$ cat src/rtl/toggle_monitor_if.sv
// toggle_monitor_if: bundles the monitored toggle input, the soft clear and
// the measurement results of toggle_monitor.
//   clr          : synchronous soft clear (master -> monitor)
//   d_in         : asynchronous toggle signal being watched (master -> monitor)
//   half_period  : cycles between the last two detected edges (monitor -> master)
//   period_valid : one-cycle pulse, half_period updated (monitor -> master)
//   locked       : stable toggle rate detected (monitor -> master)
//   active       : monitor is armed or tracking (monitor -> master)
//   timeout      : one-cycle pulse when toggling stops (monitor -> master)
interface toggle_monitor_if #(
  parameter int CNT_W = 16
);
  logic             clr;
  logic             d_in;
  logic [CNT_W-1:0] half_period;
  logic             period_valid;
  logic             locked;
  logic             active;
  logic             timeout;

  modport master (
    output clr,
    output d_in,
    input  half_period,
    input  period_valid,
    input  locked,
    input  active,
    input  timeout
  );

  modport slave (
    input  clr,
    input  d_in,
    output half_period,
    output period_valid,
    output locked,
    output active,
    output timeout
  );
endinterface

$ cat src/rtl/toggle_monitor.sv
// toggle_monitor: measures the half-period of an asynchronous toggle signal
// (both edge polarities count), reports each measurement with a one-cycle
// period_valid pulse, declares lock once MATCH_N consecutive half-periods
// agree within TOL cycles, and abandons tracking with a timeout pulse when no
// edge is seen for TIMEOUT cycles.
// Ports:
//   clk : single clock, all state on the rising edge
//   rst : synchronous active-high reset (wins over clr, edges and timeouts)
//   mon : toggle_monitor_if.slave -- clr/d_in in, measurement outputs out
module toggle_monitor #(
  parameter int CNT_W   = 16,
  parameter int TIMEOUT = 1000,
  parameter int TOL     = 1,
  parameter int MATCH_N = 4
) (
  input  logic             clk,
  input  logic             rst,
  toggle_monitor_if.slave  mon
);

  localparam int MW = $clog2(MATCH_N + 1);

  localparam logic [CNT_W-1:0] TIMEOUT_C = CNT_W'(TIMEOUT);
  localparam logic [MW-1:0]    MATCH_C   = MW'(MATCH_N);
  localparam logic [CNT_W:0]   TOL_C     = (CNT_W + 1)'(TOL);

  typedef enum logic [1:0] {
    IDLE  = 2'd0,
    ARMED = 2'd1,
    TRACK = 2'd2
  } state_t;

  // Synchronizer (s1, s2) plus delay flop s3 used for edge detection.
  logic s1_reg, s2_reg, s3_reg;

  state_t           state_reg, state_next;
  logic [CNT_W-1:0] cnt_reg, cnt_next;
  logic [CNT_W-1:0] prev_reg, prev_next;
  logic [MW-1:0]    match_reg, match_next;
  logic [CNT_W-1:0] half_period_reg, half_period_next;
  logic             period_valid_reg, period_valid_next;
  logic             timeout_reg, timeout_next;
  logic             locked_reg, locked_next;

  logic             edge_det;
  logic [CNT_W:0]   diff;
  logic             within_tol;

  assign edge_det = s2_reg ^ s3_reg;

  // Absolute difference in one extra bit so it can never wrap.
  always_comb begin
    if (cnt_reg >= prev_reg) begin
      diff = {1'b0, cnt_reg} - {1'b0, prev_reg};
    end else begin
      diff = {1'b0, prev_reg} - {1'b0, cnt_reg};
    end
  end

  assign within_tol = (diff <= TOL_C);

  // Next-state and datapath logic.
  always_comb begin
    state_next        = state_reg;
    cnt_next          = cnt_reg;
    prev_next         = prev_reg;
    match_next        = match_reg;
    half_period_next  = half_period_reg;
    period_valid_next = 1'b0;
    timeout_next      = 1'b0;

    case (state_reg)
      IDLE: begin
        // The first edge only starts the count; no measurement yet.
        cnt_next = '0;
        if (edge_det) begin
          state_next = ARMED;
          cnt_next   = CNT_W'(1);
        end
      end

      ARMED, TRACK: begin
        if (edge_det) begin
          // An edge always wins over a simultaneous timeout, so a
          // measurement of exactly TIMEOUT is reported normally.
          cnt_next          = CNT_W'(1);
          half_period_next  = cnt_reg;
          period_valid_next = 1'b1;
          prev_next         = cnt_reg;
          if (state_reg == ARMED) begin
            // Nothing to compare against yet.
            match_next = '0;
            state_next = TRACK;
          end else if (within_tol) begin
            if (match_reg != MATCH_C) begin
              match_next = match_reg + MW'(1);
            end
          end else begin
            match_next = '0;
          end
        end else if (cnt_reg == TIMEOUT_C) begin
          // half_period is deliberately kept so the last rate stays visible.
          timeout_next = 1'b1;
          state_next   = IDLE;
          cnt_next     = '0;
          match_next   = '0;
          prev_next    = '0;
        end else begin
          // cnt never passes TIMEOUT: reaching it without an edge times out.
          cnt_next = cnt_reg + CNT_W'(1);
        end
      end

      default: begin
        state_next = IDLE;
        cnt_next   = '0;
        match_next = '0;
        prev_next  = '0;
      end
    endcase

    // Registered lock flag tracks the updated match count, so it drops in
    // the same cycle the count clears.
    locked_next = (match_next == MATCH_C);
  end

  always_ff @(posedge clk) begin
    if (rst) begin
      s1_reg           <= 1'b0;
      s2_reg           <= 1'b0;
      s3_reg           <= 1'b0;
      state_reg        <= IDLE;
      cnt_reg          <= '0;
      prev_reg         <= '0;
      match_reg        <= '0;
      half_period_reg  <= '0;
      period_valid_reg <= 1'b0;
      timeout_reg      <= 1'b0;
      locked_reg       <= 1'b0;
    end else begin
      // The synchronizer keeps running through clr; s3 reloading from s2
      // means no stale edge is seen once clr is released.
      s1_reg <= mon.d_in;
      s2_reg <= s1_reg;
      s3_reg <= s2_reg;
      if (mon.clr) begin
        state_reg        <= IDLE;
        cnt_reg          <= '0;
        prev_reg         <= '0;
        match_reg        <= '0;
        half_period_reg  <= '0;
        period_valid_reg <= 1'b0;
        timeout_reg      <= 1'b0;
        locked_reg       <= 1'b0;
      end else begin
        state_reg        <= state_next;
        cnt_reg          <= cnt_next;
        prev_reg         <= prev_next;
        match_reg        <= match_next;
        half_period_reg  <= half_period_next;
        period_valid_reg <= period_valid_next;
        timeout_reg      <= timeout_next;
        locked_reg       <= locked_next;
      end
    end
  end

  assign mon.half_period  = half_period_reg;
  assign mon.period_valid = period_valid_reg;
  assign mon.timeout      = timeout_reg;
  assign mon.locked       = locked_reg;
  assign mon.active       = (state_reg != IDLE);

endmodule

$ cat src/flat_wrapper.sv
// flat-port wrapper written by rule: the top's interface ports become plain ports
module toggle_monitor_flat 
#(
  parameter int CNT_W   = 16,
  parameter int TIMEOUT = 1000,
  parameter int TOL     = 1,
  parameter int MATCH_N = 4
)
  (clk, rst, mon_clr, mon_d_in, mon_half_period, mon_period_valid, mon_locked, mon_active, mon_timeout);
  toggle_monitor_if #(.CNT_W(CNT_W)) mon_i ();
  input  logic clk;
  input  logic rst;
  input wire logic [$bits(mon_i.clr)-1:0] mon_clr;
  input wire logic [$bits(mon_i.d_in)-1:0] mon_d_in;
  output wire logic [$bits(mon_i.half_period)-1:0] mon_half_period;
  output wire logic [$bits(mon_i.period_valid)-1:0] mon_period_valid;
  output wire logic [$bits(mon_i.locked)-1:0] mon_locked;
  output wire logic [$bits(mon_i.active)-1:0] mon_active;
  output wire logic [$bits(mon_i.timeout)-1:0] mon_timeout;
  assign mon_i.clr = mon_clr;
  assign mon_i.d_in = mon_d_in;
  assign mon_half_period = mon_i.half_period;
  assign mon_period_valid = mon_i.period_valid;
  assign mon_locked = mon_i.locked;
  assign mon_active = mon_i.active;
  assign mon_timeout = mon_i.timeout;
  toggle_monitor #(.CNT_W(CNT_W), .TIMEOUT(TIMEOUT), .TOL(TOL), .MATCH_N(MATCH_N)) u_core (.clk(clk), .rst(rst), .mon(mon_i));
endmodule
$ cat config.mk
export PLATFORM = asap7
export DESIGN_NAME = toggle_monitor_flat
export DESIGN_NICKNAME = d
export VERILOG_FILES = /design/src/rtl/toggle_monitor_if.sv /design/src/rtl/toggle_monitor.sv /design/src/flat_wrapper.sv
export SDC_FILE = /design/constraint.sdc
export NUM_CORES = 1
export LEC_CHECK = 0
export ABC_AREA = 1
export ABC_CLOCK_PERIOD_IN_PS = 580
export BUFFER_PORTS_ARGS = -buffer_cell BUFx2_ASAP7_75t_R
export CORE_MARGIN = 1.5
export CORE_UTILIZATION = 57
export CORNER = TC
export DETAILED_ROUTE_END_ITERATION = 10
export HOLD_SLACK_MARGIN = 10.0
export MAX_ROUTING_LAYER = M5
export PLACE_DENSITY = 0.76
export SKIP_LAST_GASP = 1
export SLEW_MARGIN = 15
export SYNTH_ARGS = -nofsm -noshare
export SYNTH_HDL_FRONTEND = slang
export SYNTH_SLANG_ARGS = --single-unit
$ cat constraint.sdc
# times in ps, capacitances in fF
create_clock -name clk -period 580 [get_ports clk]
set_clock_uncertainty 15 [all_clocks]
set_input_delay 87 -clock clk [delete_from_list [all_inputs] [get_ports clk]]
set_output_delay 87 -clock clk [all_outputs]
set_load 5 [all_outputs]
---- Yosys cells after proc, flatten, opt, wreduce, memory -nomap -nowiden ----
Index checks and enable logic that the tools add are counted.
storage, ports and cells
  word-level logic and storage cells ...... 58
  bits of input ports ..................... 4
  output and inout port bits .............. 20
  bits in registers ....................... 59
cells by class
  bitwise operators ....................... 3
  equal/unequal tests ..................... 8
  muxes and demuxes ....................... 21
  $lt $le $gt $ge ......................... 2
  reductions and logical operators ........ 9
  add/subtract/negate cells ............... 4
operators by type and width
  kind                                                              count
  2-to-1 mux 16 bit                                                 4
  case mux 16 bit (2 select lines)                                  2
  subtractor 16 x 16 -> 17 bit                                      2
  less-or-equal comparator 17 x 1 -> 1 bit (second input constant)  1
  2-to-1 mux 17 bit                                                 1
  adder 16 x 1 -> 16 bit (second input constant)                    1
  equality test 16 x 10 -> 1 bit (second input constant)            1
  greater-or-equal comparator 16 bit                                1
  2-to-1 mux 3 bit                                                  5
  2-to-1 mux 2 bit                                                  4
  != test 3 bit (second input constant)                             2
  case mux 3 bit (2 select lines)                                   1
  case mux 2 bit (2 select lines)                                   1
  AND reduction 2 bit                                               2
  OR reduction 2 bit                                                2
  OR reduction 4 bit                                                1
  adder 3 x 1 -> 3 bit (second input constant)                      1
  equality test 3 bit (second input constant)                       1
  2-to-1 mux 1 bit                                                  3
  != test 3 x 1 -> 1 bit (second input constant)                    1
  AND reduction 3 bit                                               1
  OR reduction 3 bit                                                1
  equality test 2 x 1 -> 1 bit (second input constant)              1
  equality test 2 bit (second input constant)                       1
  other kinds (5)                                                   6

---- Longest topological paths before layout ----
Gate-level depths: netlist (run 1).
  depth after elaboration ................. 8
  mapped depth ............................ 18
  depth with buffers taken out ............ 17

---- Worst setup path before layout (run 1) ----
OpenSTA, ideal clock, no wires.
  kind .................................... flip-flop to flip-flop
  start ................................... register u_core.cnt_reg[1]
  end ..................................... register u_core.match_reg[1]
  path slack .............................. 157.8 ps
  stages on the path, launching flop included .. 16
  data required time ...................... 547.7 ps
  arrival time ............................ 389.9 ps
  period minus slack after synthesis ...... 422.2 ps
  buffers on the path ..................... 2
  setup time .............................. 17.3 ps
  cells stage by stage .................... DFFHQNx1 -> BUFx4f -> INVx2 -> FAx1 -> INVx1 -> AOI21x1 -> OAI21x1 -> AOI21x1 -> BUFx3 -> OAI21x1 -> NAND2x1 -> NAND2x1 -> NOR2x1 -> NAND3x1 -> OAI21x1 -> AND2x2
on the way
  cells in the longest elaborated chain, start to end .. 7
  elaborated cells on any way between the ends .. 11
  classes of those cells .................. add/sub: 2; order compare: 2; eq/ne: 1; mux: 6
RTL lines
  item                                                        line                   RTL
  start: declaration                                          toggle_monitor.sv:37   logic [CNT_W-1:0] cnt_reg, cnt_next;
  start signal: assignment                                    toggle_monitor.sv:157  cnt_reg <= cnt_next;
  subtractor 16 x 16 -> 17 bit, or another cell as far along  toggle_monitor.sv:56   diff = {1'b0, prev_reg} - {1'b0, cnt_reg};
  2-to-1 mux 17 bit                                           toggle_monitor.sv:53   if (cnt_reg >= prev_reg) begin
  less-or-equal comparator 17 x 1 -> 1 bit                    toggle_monitor.sv:60   assign within_tol = (diff <= TOL_C);
  2-to-1 mux 3 bit                                            toggle_monitor.sv:94   end else if (within_tol) begin
  2-to-1 mux 3 bit                                            toggle_monitor.sv:90   if (state_reg == ARMED) begin
  2-to-1 mux 3 bit (*)                                        toggle_monitor.sv:83   if (edge_det) begin
  case mux 3 bit (2 select lines) (*)                         toggle_monitor.sv:72   case (state_reg)
  end signal: assignment                                      toggle_monitor.sv:159  match_reg <= match_next;
  end: declaration                                            toggle_monitor.sv:39   logic [MW-1:0] match_reg, match_next;
Every way passes the cells marked *; elsewhere a longest branch is shown, timed or not.
A chain may end at the register's enable or synchronous reset.

---- Final worst setup path (run 1) ----
  start ................................... register u_core.cnt_reg[9]
  end ..................................... register u_core.match_reg[1]
Same word-level chain as after synthesis.

==> run metrics, run 1 <==
routed via count=about 6000; unrepaired setup endpoints after global routing=false; crit start category=flip-flop; largest net degree at the start of global routing=24; Detailed Place HPWL=1430 µm; Post-CTS Resized=0; Data arrival, critical path=535 ps; Synth area leader=DFFHQNx1; RR Endpoint=u_core.match_reg[1]$_SDFF_PP0_; final setup margin=81.5 ps; CTS buffer count=9; global-route wire length before repair=about 2700 µm; total chip power=0.256 mW; Max VDD drop=1.28 mV; share of the synthesized area in the top cell type=20.4%; Sink Count=59; Seq cells post-synth=59; CTS tree=built; yosys synthesis warning count=1; Post-Syn Area=84.5 µm²; die area=230 µm²; status=complete, no violations; fin area=88.8 µm²; syn_area_per_cell=0.112 µm²; post-synth cell types=32; final setup fails=0; Clock Path Buffers=2; Req. time, crit path=616 ps; Post-synth ARST share=0%; top cells by area, synth=DFFHQNx1, NAND2x1, AOI21x1, NOR2x1, OAI21x1; sequential cell area=17.2 µm²; # port buffers=23; placed cell count=approximately 840; CP Max Fanout=16; worst r2r path cells=14; Worst Max-Slew Pin Slew=approximately 210 ps; Lkg Pwr=98.4 nW; CP startpoint=u_core.cnt_reg[9]$_SDFF_PP0_; placed cell areas=86.6 µm²; remaining antenna violation count=0; Tot GR Track Use=12.1%; period utilization=86.0%; row count=44; Filler cells=789; vias in the first global route=5603; worst skew pair latency=64 ps; Post-Syn Instances=between 700 and 800; Main synth FF type=DFFHQNx1; r2r setup slk=roughly 81 ps; Max Cap Viol=0; critical path type=flip-flop to flip-flop; setup_tns=0 ps; chip width=15.2 µm; Min Hold Slack=23.2 ps; post-route insts no fill=857; DRT iter0 DRCs=71; fin nets=770; Hold-fix buffers, CTS=0; die height=roughly 15 µm; PD cells=just under 3000 mW/mm²; routed len/inst=1.96 µm; drt first pass iters=4; vias per cell=between 6 and 7; commonest non-fill, non-tap cell in the layout=NAND2x1; Placer Congestion=0.718; Final Util=61.5%; commonest cells after routing, fill and taps aside=NAND2x1, NOR2x1, INVx1; Slew Limit Fails=0; Max Fclk=2010 MHz; ANT cells=0; hold path startpoint=rst; Final Critical Period=between 400 and 500 ps; share of layout cells above drive strength 1=17.2%; relative slew slack=35.0%; drt drc=0; area occupied by multi-input gates=60.0 µm²; IO Count=24; area grow syn2layout=5.05%; CP Capture Type=flip-flop; Clock Pin Slew Worst Setup and Hold Paths=around 21 ps; syn_nets=758; min-delay worst type=primary input to flip-flop; sequential area share after synthesis=20.4%; Fin. Hold Viols=0; Worst R2R Start=u_core.cnt_reg[9]$_SDFF_PP0_; Core Area=144 µm²; H-tree Lvls=3; Initial Util=just under 60%; crit path capture=u_core.match_reg[1]$_SDFF_PP0_; Hold Crit Depth=2; dpl ws=86.3 ps; total gr overflow=0; CTS root buf=BUFx4; Post-CTS Setup Bufs=0; Routed WL=between 1500 and 2000 µm
[cell families (layout without fill, tap and decap cells)]
kind of cell | count (synthesis) | after routing | synth area share (%)
simple gates | 313 | 313 | 35.2
compound gates | 200 | 200 | 26.6
buf+inv | 132 | 149 | 8.69
flops | 59 | 59 | 20.4
xor+xnor | 46 | 46 | 8.73
fa+ha+maj | 2 | 2 | 0.483
[worst max-delay path: stages (launching register included)]
cell      delay, ps
DFFHQNx1         83
XOR2x2           49
NOR2x1           32
NAND2x2          22
NOR2x1           20
INVx1            13
OAI21x1          82
BUFx3            49
OAI21x1          14
NAND2x1          14
NAND2x1          12
NOR2x1           15
NAND3x1          16
OAI21x1          19
AND2x2           24
[synth_stat cells, types with 15 or more instances]
library cell / count
NAND2x1: 129
NOR2x1: 102
INVx1: 100
AOI21x1: 91
OAI21x1: 64
DFFHQNx1: 59
XOR2x2: 30
AND3x1: 28
AO21x1: 25
XNOR2x2: 16
AND2x2: 15
[layout make-up]
type | instances | share of cell area, %
repair buffers | 27 | 2.35
well taps | 88 | 2.89
clock inverters | 1 | 0.0821
flip-flops and latches | 59 | 19.4
clock buffers | 15 | 2.43
inverters | 106 | 5.34
multi-input cells | 561 | 67.5
[report_power, final]
| part | leakage (nW) | internal, mW | switching [mW] |
|---|---|---|---|
| logic | 82.5 | 0.00576 | 0.0117 |
| registers | 12.9 | 0.120 | 0.000497 |
| clock network | 2.99 | 0.0718 | 0.0462 |
| total | 98.4 | 0.198 | 0.0584 |
[routing by layer]
layer | global-route usage, % | vias to the layer above | wire length, µm
M1 | - | 2421 | -
M3 | 19.4 | 292 | 861
M5 | 1.82 | 0 | 23
M7 | - | - | 0
M6 | - | 0 | 0
M4 | 2.04 | 28 | 132
M2 | 21.4 | 3219 | 661
[worst min-delay path by stage]
stage,to,slack (ps)
final,u_core.s3_reg$_SDFF_PP0_,23
after CTS,u_core.s1_reg$_SDFF_PP0_,22
after floorplan,u_core.s2_reg$_SDFF_PP0_,33
after detailed placement,u_core.s2_reg$_SDFF_PP0_,35
after global placement,u_core.s2_reg$_SDFF_PP0_,35
after global routing,u_core.s1_reg$_SDFF_PP0_,19
No activity file was read; power rests on OpenSTA's default activity.
==> run 2: changes to the inputs <==
==> constraint.sdc (replaced) <==
# times in ps, capacitances in fF
create_clock -name clk -period 580 [get_ports clk]
set_clock_uncertainty 15 [all_clocks]
set_input_delay 58 -clock clk [delete_from_list [all_inputs] [get_ports clk]]
set_output_delay 58 -clock clk [all_outputs]
set_load 5 [all_outputs]
==> run 2 against run 1 <==
Effect of this change:
- clock power about the same
- hold slack better by 1.0 ps
- global-route usage about the same
- fmax about the same
- via count up 0.92%
- final cell count up 0.47%
- first-iteration DRC count up 31%
- sequential share of layout area down 0.063 points
- total power up 0.12%
- critical endpoint unchanged
- sequential cell count unchanged
- non-clock buffer count up 4
==> run metrics, run 2 (synthesis results as in run 1) <==
setup_tns=0 ps (unchanged); Hold-fix buffers, CTS=4 (+4); grt peak-use layer=M2; global-route wire length before repair=2750 µm (+0.15%); final setup fails=0 (unchanged); min-delay worst type=primary input to flip-flop; Max Fclk=2000 MHz (about the same); CTS root buf=BUFx4; Req. time, crit path=617 ps (about the same); Post-CTS Setup Bufs=0 (unchanged); CTS buffer count=9 (unchanged); Post-CTS Resized=0 (unchanged); die height=15.2 µm (unchanged); GR Util M2=21.5% (+0.031 points); die area=230 µm² (unchanged); IO Count=24 (unchanged); worst skew pair latency=65 ps (about the same); placed cell count=841 (unchanged); fin nets=774 (+0.52%); Routed WL=1680 µm (+0.18%); critical path type=flip-flop to flip-flop; row count=44 (unchanged); Placer Congestion=0.718 (unchanged); Lkg Pwr=98.7 nW (+0.29%); Initial Util=58.6% (unchanged); crit-path cells=XOR2x2 > NOR2x1 > NAND2x2 > NOR2x1 > INVx1 > OAI21x1 > BUFx3 > OAI21x1 > NAND2x1 > NAND2x1 > NOR2x1 > NAND3x1 > OAI21x1 > AND2x2; Core Area=144 µm² (unchanged); Slew Limit Fails=0 (unchanged); status=complete, no violations; M3 Use GR=19.4% (about the same); Clock Path Buffers=2 (unchanged); chip width=15.2 µm (unchanged); PD cells=2880 mW/mm² (-0.21%); remaining antenna violation count=0 (unchanged); Worst Max-Slew Pin Slew=208 ps (-0.457 ps); Tot GR Track Use=12.1% (about the same); Data arrival, critical path=535 ps (about the same); DRT iter0 DRCs=93 (+31%); slowest CP cell=DFFHQNx1; Fin. Hold Viols=0 (unchanged); # port buffers=23 (unchanged); Final Critical Period=499 ps (+0.437 ps); drt drc=0 (unchanged); H-tree Lvls=3 (unchanged); Sink Count=59 (unchanged); share of layout cells above drive strength 1=17.6% (+0.43 points); unrepaired setup endpoints after global routing=false; Max Cap Viol=0 (unchanged); commonest non-fill, non-tap cell in the layout=NAND2x1; commonest cells after routing, fill and taps aside=NAND2x1, NOR2x1, INVx1; largest net degree at the start of global routing=24 (unchanged); total gr overflow=0 (unchanged); relative slew slack=35.1% (+0.14 points); CTS tree=built; crit start category=flip-flop; period utilization=86.0% (about the same); Detailed Place HPWL=1430 µm (unchanged); final setup margin=81.0 ps (-0.437 ps); area grow syn2layout=5.40%; vias per cell=6.99 (+0.45%); drt first pass iters=4 (unchanged); CP Max Fanout=16 (unchanged); ANT cells=0 (unchanged); Max VDD drop=1.27 mV (-0.79%); CP Capture Type=flip-flop; post-route insts no fill=861 (+0.47%); Clock Pin Slew Worst Setup and Hold Paths=21 ps (about the same); dpl ws=86.3 ps (unchanged); global routing usage on M4=2.04% (unchanged); worst stage delay on the critical path=83 ps (about the same); routed via count=6015 (+0.92%); vias in the first global route=5623 (+0.36%); routed len/inst=1.95 µm (-0.29%)
run 2: power by group:
group / switching (mW) / leakage [nW] / internal (mW) / total (mW)
Clock: 0.0461 / 2.99 / 0.0718 / 0.118
Sequential: 0.000500 / 12.9 / 0.120 / 0.121
Combinational: 0.0118 / 82.8 / 0.00610 / 0.0180
run 2: path summary, 6_finish.rpt:
path                                     to  cells after the start                         start  slack (ps)
max          u_core.match_reg[1]$_SDFF_PP0_                     14  u_core.cnt_reg[9]$_SDFF_PP0_          81
min                u_core.s1_reg$_SDFF_PP0_                      4                           rst          24
max reg2reg  u_core.match_reg[1]$_SDFF_PP0_                     14  u_core.cnt_reg[9]$_SDFF_PP0_          81
min reg2reg        u_core.s2_reg$_SDFF_PP0_                      1      u_core.s1_reg$_SDFF_PP0_          36
run 2: per-stage QoR:
stage               area (µm²)  power [mW]  hold WS, ps  utilization (%)
global route              89.1       0.263         21.1             61.7
floorplan                 84.5       0.142         32.7                -
global placement          86.6       0.143         34.8             60.0
detailed placement        86.6       0.143         34.8             60.0
finish                    89.1       0.257         24.2             61.7
CTS                       89.1       0.257         23.0             61.7
run 2: worst max-delay path, delay by kind of cell, from the launching register on:
kind	cells	cell delay [ps]
flops	1	83
compound gates	3	115
xor+xnor	1	50
simple gates	8	155
buf+inv	2	63
run 2: layout make-up:
class	instances	area, µm²
inverters	106	4.74
multi-input cells	561	60.0
clock inverters	1	0.0729
clock buffers	15	2.16
fillers	787	55.3
flip-flops and latches	59	17.2
repair buffers	31	2.38
well taps	88	2.57
run 2: per-layer routing:
metal | up-vias | wire length [µm] | part of all wire [%]
M2 | 3272 | 666 | 40
M4 | 26 | 129 | 7.7
M7 | - | 0 | 0
M6 | 0 | 0 | 0
M1 | 2429 | - | -
M3 | 288 | 862 | 51
M5 | 0 | 23 | 1.4
==> run 3: changes to the inputs <==
ABC_AREA = 0   (was 1)
PLACE_DENSITY = 0.77   (was 0.76)
==> run 3 against run 2 <==
Effect of this change:
- final cell count is 29% lower
- cell area is 27% lower
- via count is 21% lower
- sequential power hardly changed
- sequential share of layout area is 7.0 points higher
- register-to-register slack worse by 29 ps
- global-route usage is 0.66 points lower
- first-iteration DRC count is 85% higher
- hold slack worse by 1.9 ps
- total power is 15% lower
- critical path depth is 2 lower
- synthesized cell count is 32% lower
==> run metrics, run 3 <==
chip width=13.4 µm (-12%); CTS tree=built; # port buffers=23 (unchanged); Hold Crit Depth=4 (unchanged); setup_tns=0 ps (unchanged); power share of the clock group=40.1% (-5.8 points); total chip power=0.219 mW (-15%); Post-Syn Instances=510 (-32%); unrepaired setup endpoints after global routing=false; Seq cells post-synth=59 (unchanged); drt drc=0 (unchanged); Req. time, crit path=617 ps (about the same); routed via count=4756 (-21%); area grow syn2layout=6.05%; crit-path cells=INVx1 > FAx1 > OA211x2 > OR4x1 > AO21x1 > AO31x2 > AND2x2 > OA22x2 > XNOR2x2 > AND5x1 > AND4x1 > OA21x2; Sink Count=59 (unchanged); sequential cell area=17.2 µm² (unchanged); ANT cells=0 (unchanged); syn_nets=516 (-32%); grt peak-use layer=M2; commonest non-fill, non-tap cell in the layout=INVx1; die area=180 µm² (-22%); largest net degree at the start of global routing=42 (+75%); Data arrival, critical path=565 ps (+29 ps); syn_area_per_cell=0.121 µm² (+7.6%); CP startpoint=u_core.cnt_reg[1]$_SDFF_PP0_; critical path type=flip-flop to flip-flop; drt first pass iters=4 (unchanged); Worst R2R Start=u_core.cnt_reg[1]$_SDFF_PP0_; CTS root buf=BUFx2; share of layout cells above drive strength 1=37.2% (+20 points); dpl ws=60.2 ps (-26.1 ps); relative slew slack=56.2% (+21 points); Clock Path Buffers=2 (unchanged); DR WL M3=645 µm (-25%); Max VDD drop=1.09 mV (-14%); worst stage delay on the critical path=59 ps (-24 ps); WP depth=12 (-2); Placer Congestion=0.664 (-7.5%); remaining antenna violation count=0 (unchanged); P_sw=0.0541 mW (-7.2%); Slew Limit Fails=0 (unchanged); wire length on M2=463 µm (-30%); PD cells=3350 mW/mm² (+16%); share of the synthesized area in the top cell type=27.9% (+7.5 points); final setup fails=0 (unchanged); row count=38 (-14%); Max Fclk=1890 MHz (-5.5%); crit start category=flip-flop; WL M4=155 µm (+20%); Top delay family on crit path=compound AO/OA/AOI/OAI gates; sequential area share after synthesis=27.9% (+7.5 points); M3 Use GR=18.3% (-1.1 points); area occupied by multi-input gates=39.2 µm² (-35%); CP Max Fanout=15 (-1); hold path startpoint=rst; worst skew pair latency=65 ps (about the same); min-delay worst type=primary input to flip-flop; global-route wire length before repair=2030 µm (-26%); GR Util M2=19.3% (-2.1 points); die height=13.4 µm (-12%); Fin. Hold Viols=0 (unchanged); Post-CTS Setup Bufs=0 (unchanged); placed cell count=588 (-30%); post-synth cell types=45 (+41%); Lkg Pwr=72.7 nW (-26%); vias per cell=7.82 (+12%); yosys synthesis warning count=1 (unchanged); Synth area leader=DFFHQNx1; Routed WL=1300 µm (-23%); Switching Fraction=24.7% (+2.0 points); total gr overflow=0 (unchanged); sequential share of power=55.0% (+7.9 points); final setup margin=52.2 ps (-28.9 ps); slowest CP cell=DFFHQNx1; CP Capture Type=flip-flop; fin nets=533 (-31%); Main synth FF type=DFFHQNx1; worst r2r path cells=12 (-2); commonest cells after routing, fill and taps aside=INVx1, DFFHQNx1, AND2x2; routed len/inst=2.13 µm (+9.1%); period utilization=91.0% (+5.0 points); Detailed Place HPWL=970 µm (-32%); top cells by area, synth=DFFHQNx1, AND2x2, OA211x2, AO21x1, NAND2x1; DRT iter0 DRCs=172 (+85%); vias in the first global route=4279 (-24%); Filler cells=545 (-31%); H-tree Lvls=3 (unchanged); WP buf/inv=1 (-1); post-route insts no fill=608 (-29%); Final Critical Period=528 ps (+28.9 ps); top post-synthesis cells by count=INVx1, DFFHQNx1, AND2x2; global routing usage on M4=2.30% (+0.25 points); Worst Max-Slew Pin Slew=140 ps (-67.6 ps); Clock Pin Slew Worst Setup and Hold Paths=33 ps (+12 ps); Core Area=106 µm² (-26%); top-count cell post-synth=INVx1; Comb power frac=4.9% (-2.1 points); Initial Util=58.0% (-0.55 points); cell-internal power=0.165 mW (-17%); status=complete, no violations; Tot GR Track Use=11.4% (-0.66 points); CTS buffer count=9 (unchanged); IO Count=24 (unchanged); Max Cap Viol=0 (unchanged); Post-synth ARST share=0% (unchanged); Post-Syn Area=61.7 µm² (-27%)
==> run 3: repair_timing <==
item | 4_1_cts | 5_1_grt
gates resized for setup | 0 | 0
hold buffers | 4 | 0
hold endpoints to repair | 3 | 0
==> run 3: layer usage <==
metal  share of wire [%]  vias up
M6                     0        0
M4                    12       40
M7                     0        -
M5                   2.4        0
M1                     -     1832
M2                    36     2549
M3                    50      335
==> run 3: through the flow <==
stage	instance area [µm²]	hold slack, ps	util [%]
2_1_floorplan	61.7	32.7	-
6_report	65.4	22.3	61.5
5_1_grt	65.4	15.8	61.5
3_3_place_gp	63.6	33.8	59.8
3_5_place_dp	63.6	34.6	59.8
4_1_cts	65.4	17.4	61.5
==> run 3: worst paths after layout <==
check | to | slack, ps
hold / removal | u_core.s3_reg$_SDFF_PP0_ | 22
hold reg to reg | u_core.s2_reg$_SDFF_PP0_ | 33
setup / recovery | u_core.match_reg[0]$_SDFF_PP0_ | 52
setup reg to reg | u_core.match_reg[0]$_SDFF_PP0_ | 52
==> run 3: logic make-up after synthesis <==
logic type | after synthesis | synth area share (%)
AND/OR/NAND/NOR | 176 | 26.3
buffers and inverters | 90 | 8.55
AO/OA/AOI/OAI | 149 | 28.2
adder cells (fa/ha/maj) | 11 | 2.58
flip-flops | 59 | 27.9
XOR/XNOR | 25 | 6.57
==> run 3: layout make-up <==
class / instances / share of cell area, %
Multi-Input combinational cell: 361 / 59.9
Sequential cell: 59 / 26.3
Inverter: 65 / 4.43
Timing Repair Buffer: 31 / 3.54
Tap cell: 76 / 3.39
Clock buffer: 13 / 2.07
Clock inverter: 3 / 0.334
==> run 3: tightest hold or removal path, stage by stage <==
cell and delay (ps):
BUFx2 14, BUFx2 20, BUFx2 19, NOR2x1 8
==> run 3: power groups by stage <==
stage	sequential (mW)	clock (mW)	combinational, mW
after floorplan	0.126	0	0.00862
after global routing	0.121	0.0921	0.0111
final	0.121	0.0878	0.0107
after CTS	0.121	0.0883	0.0105
after detailed placement	0.126	0	0.0101
after global placement	0.126	0	0.00998
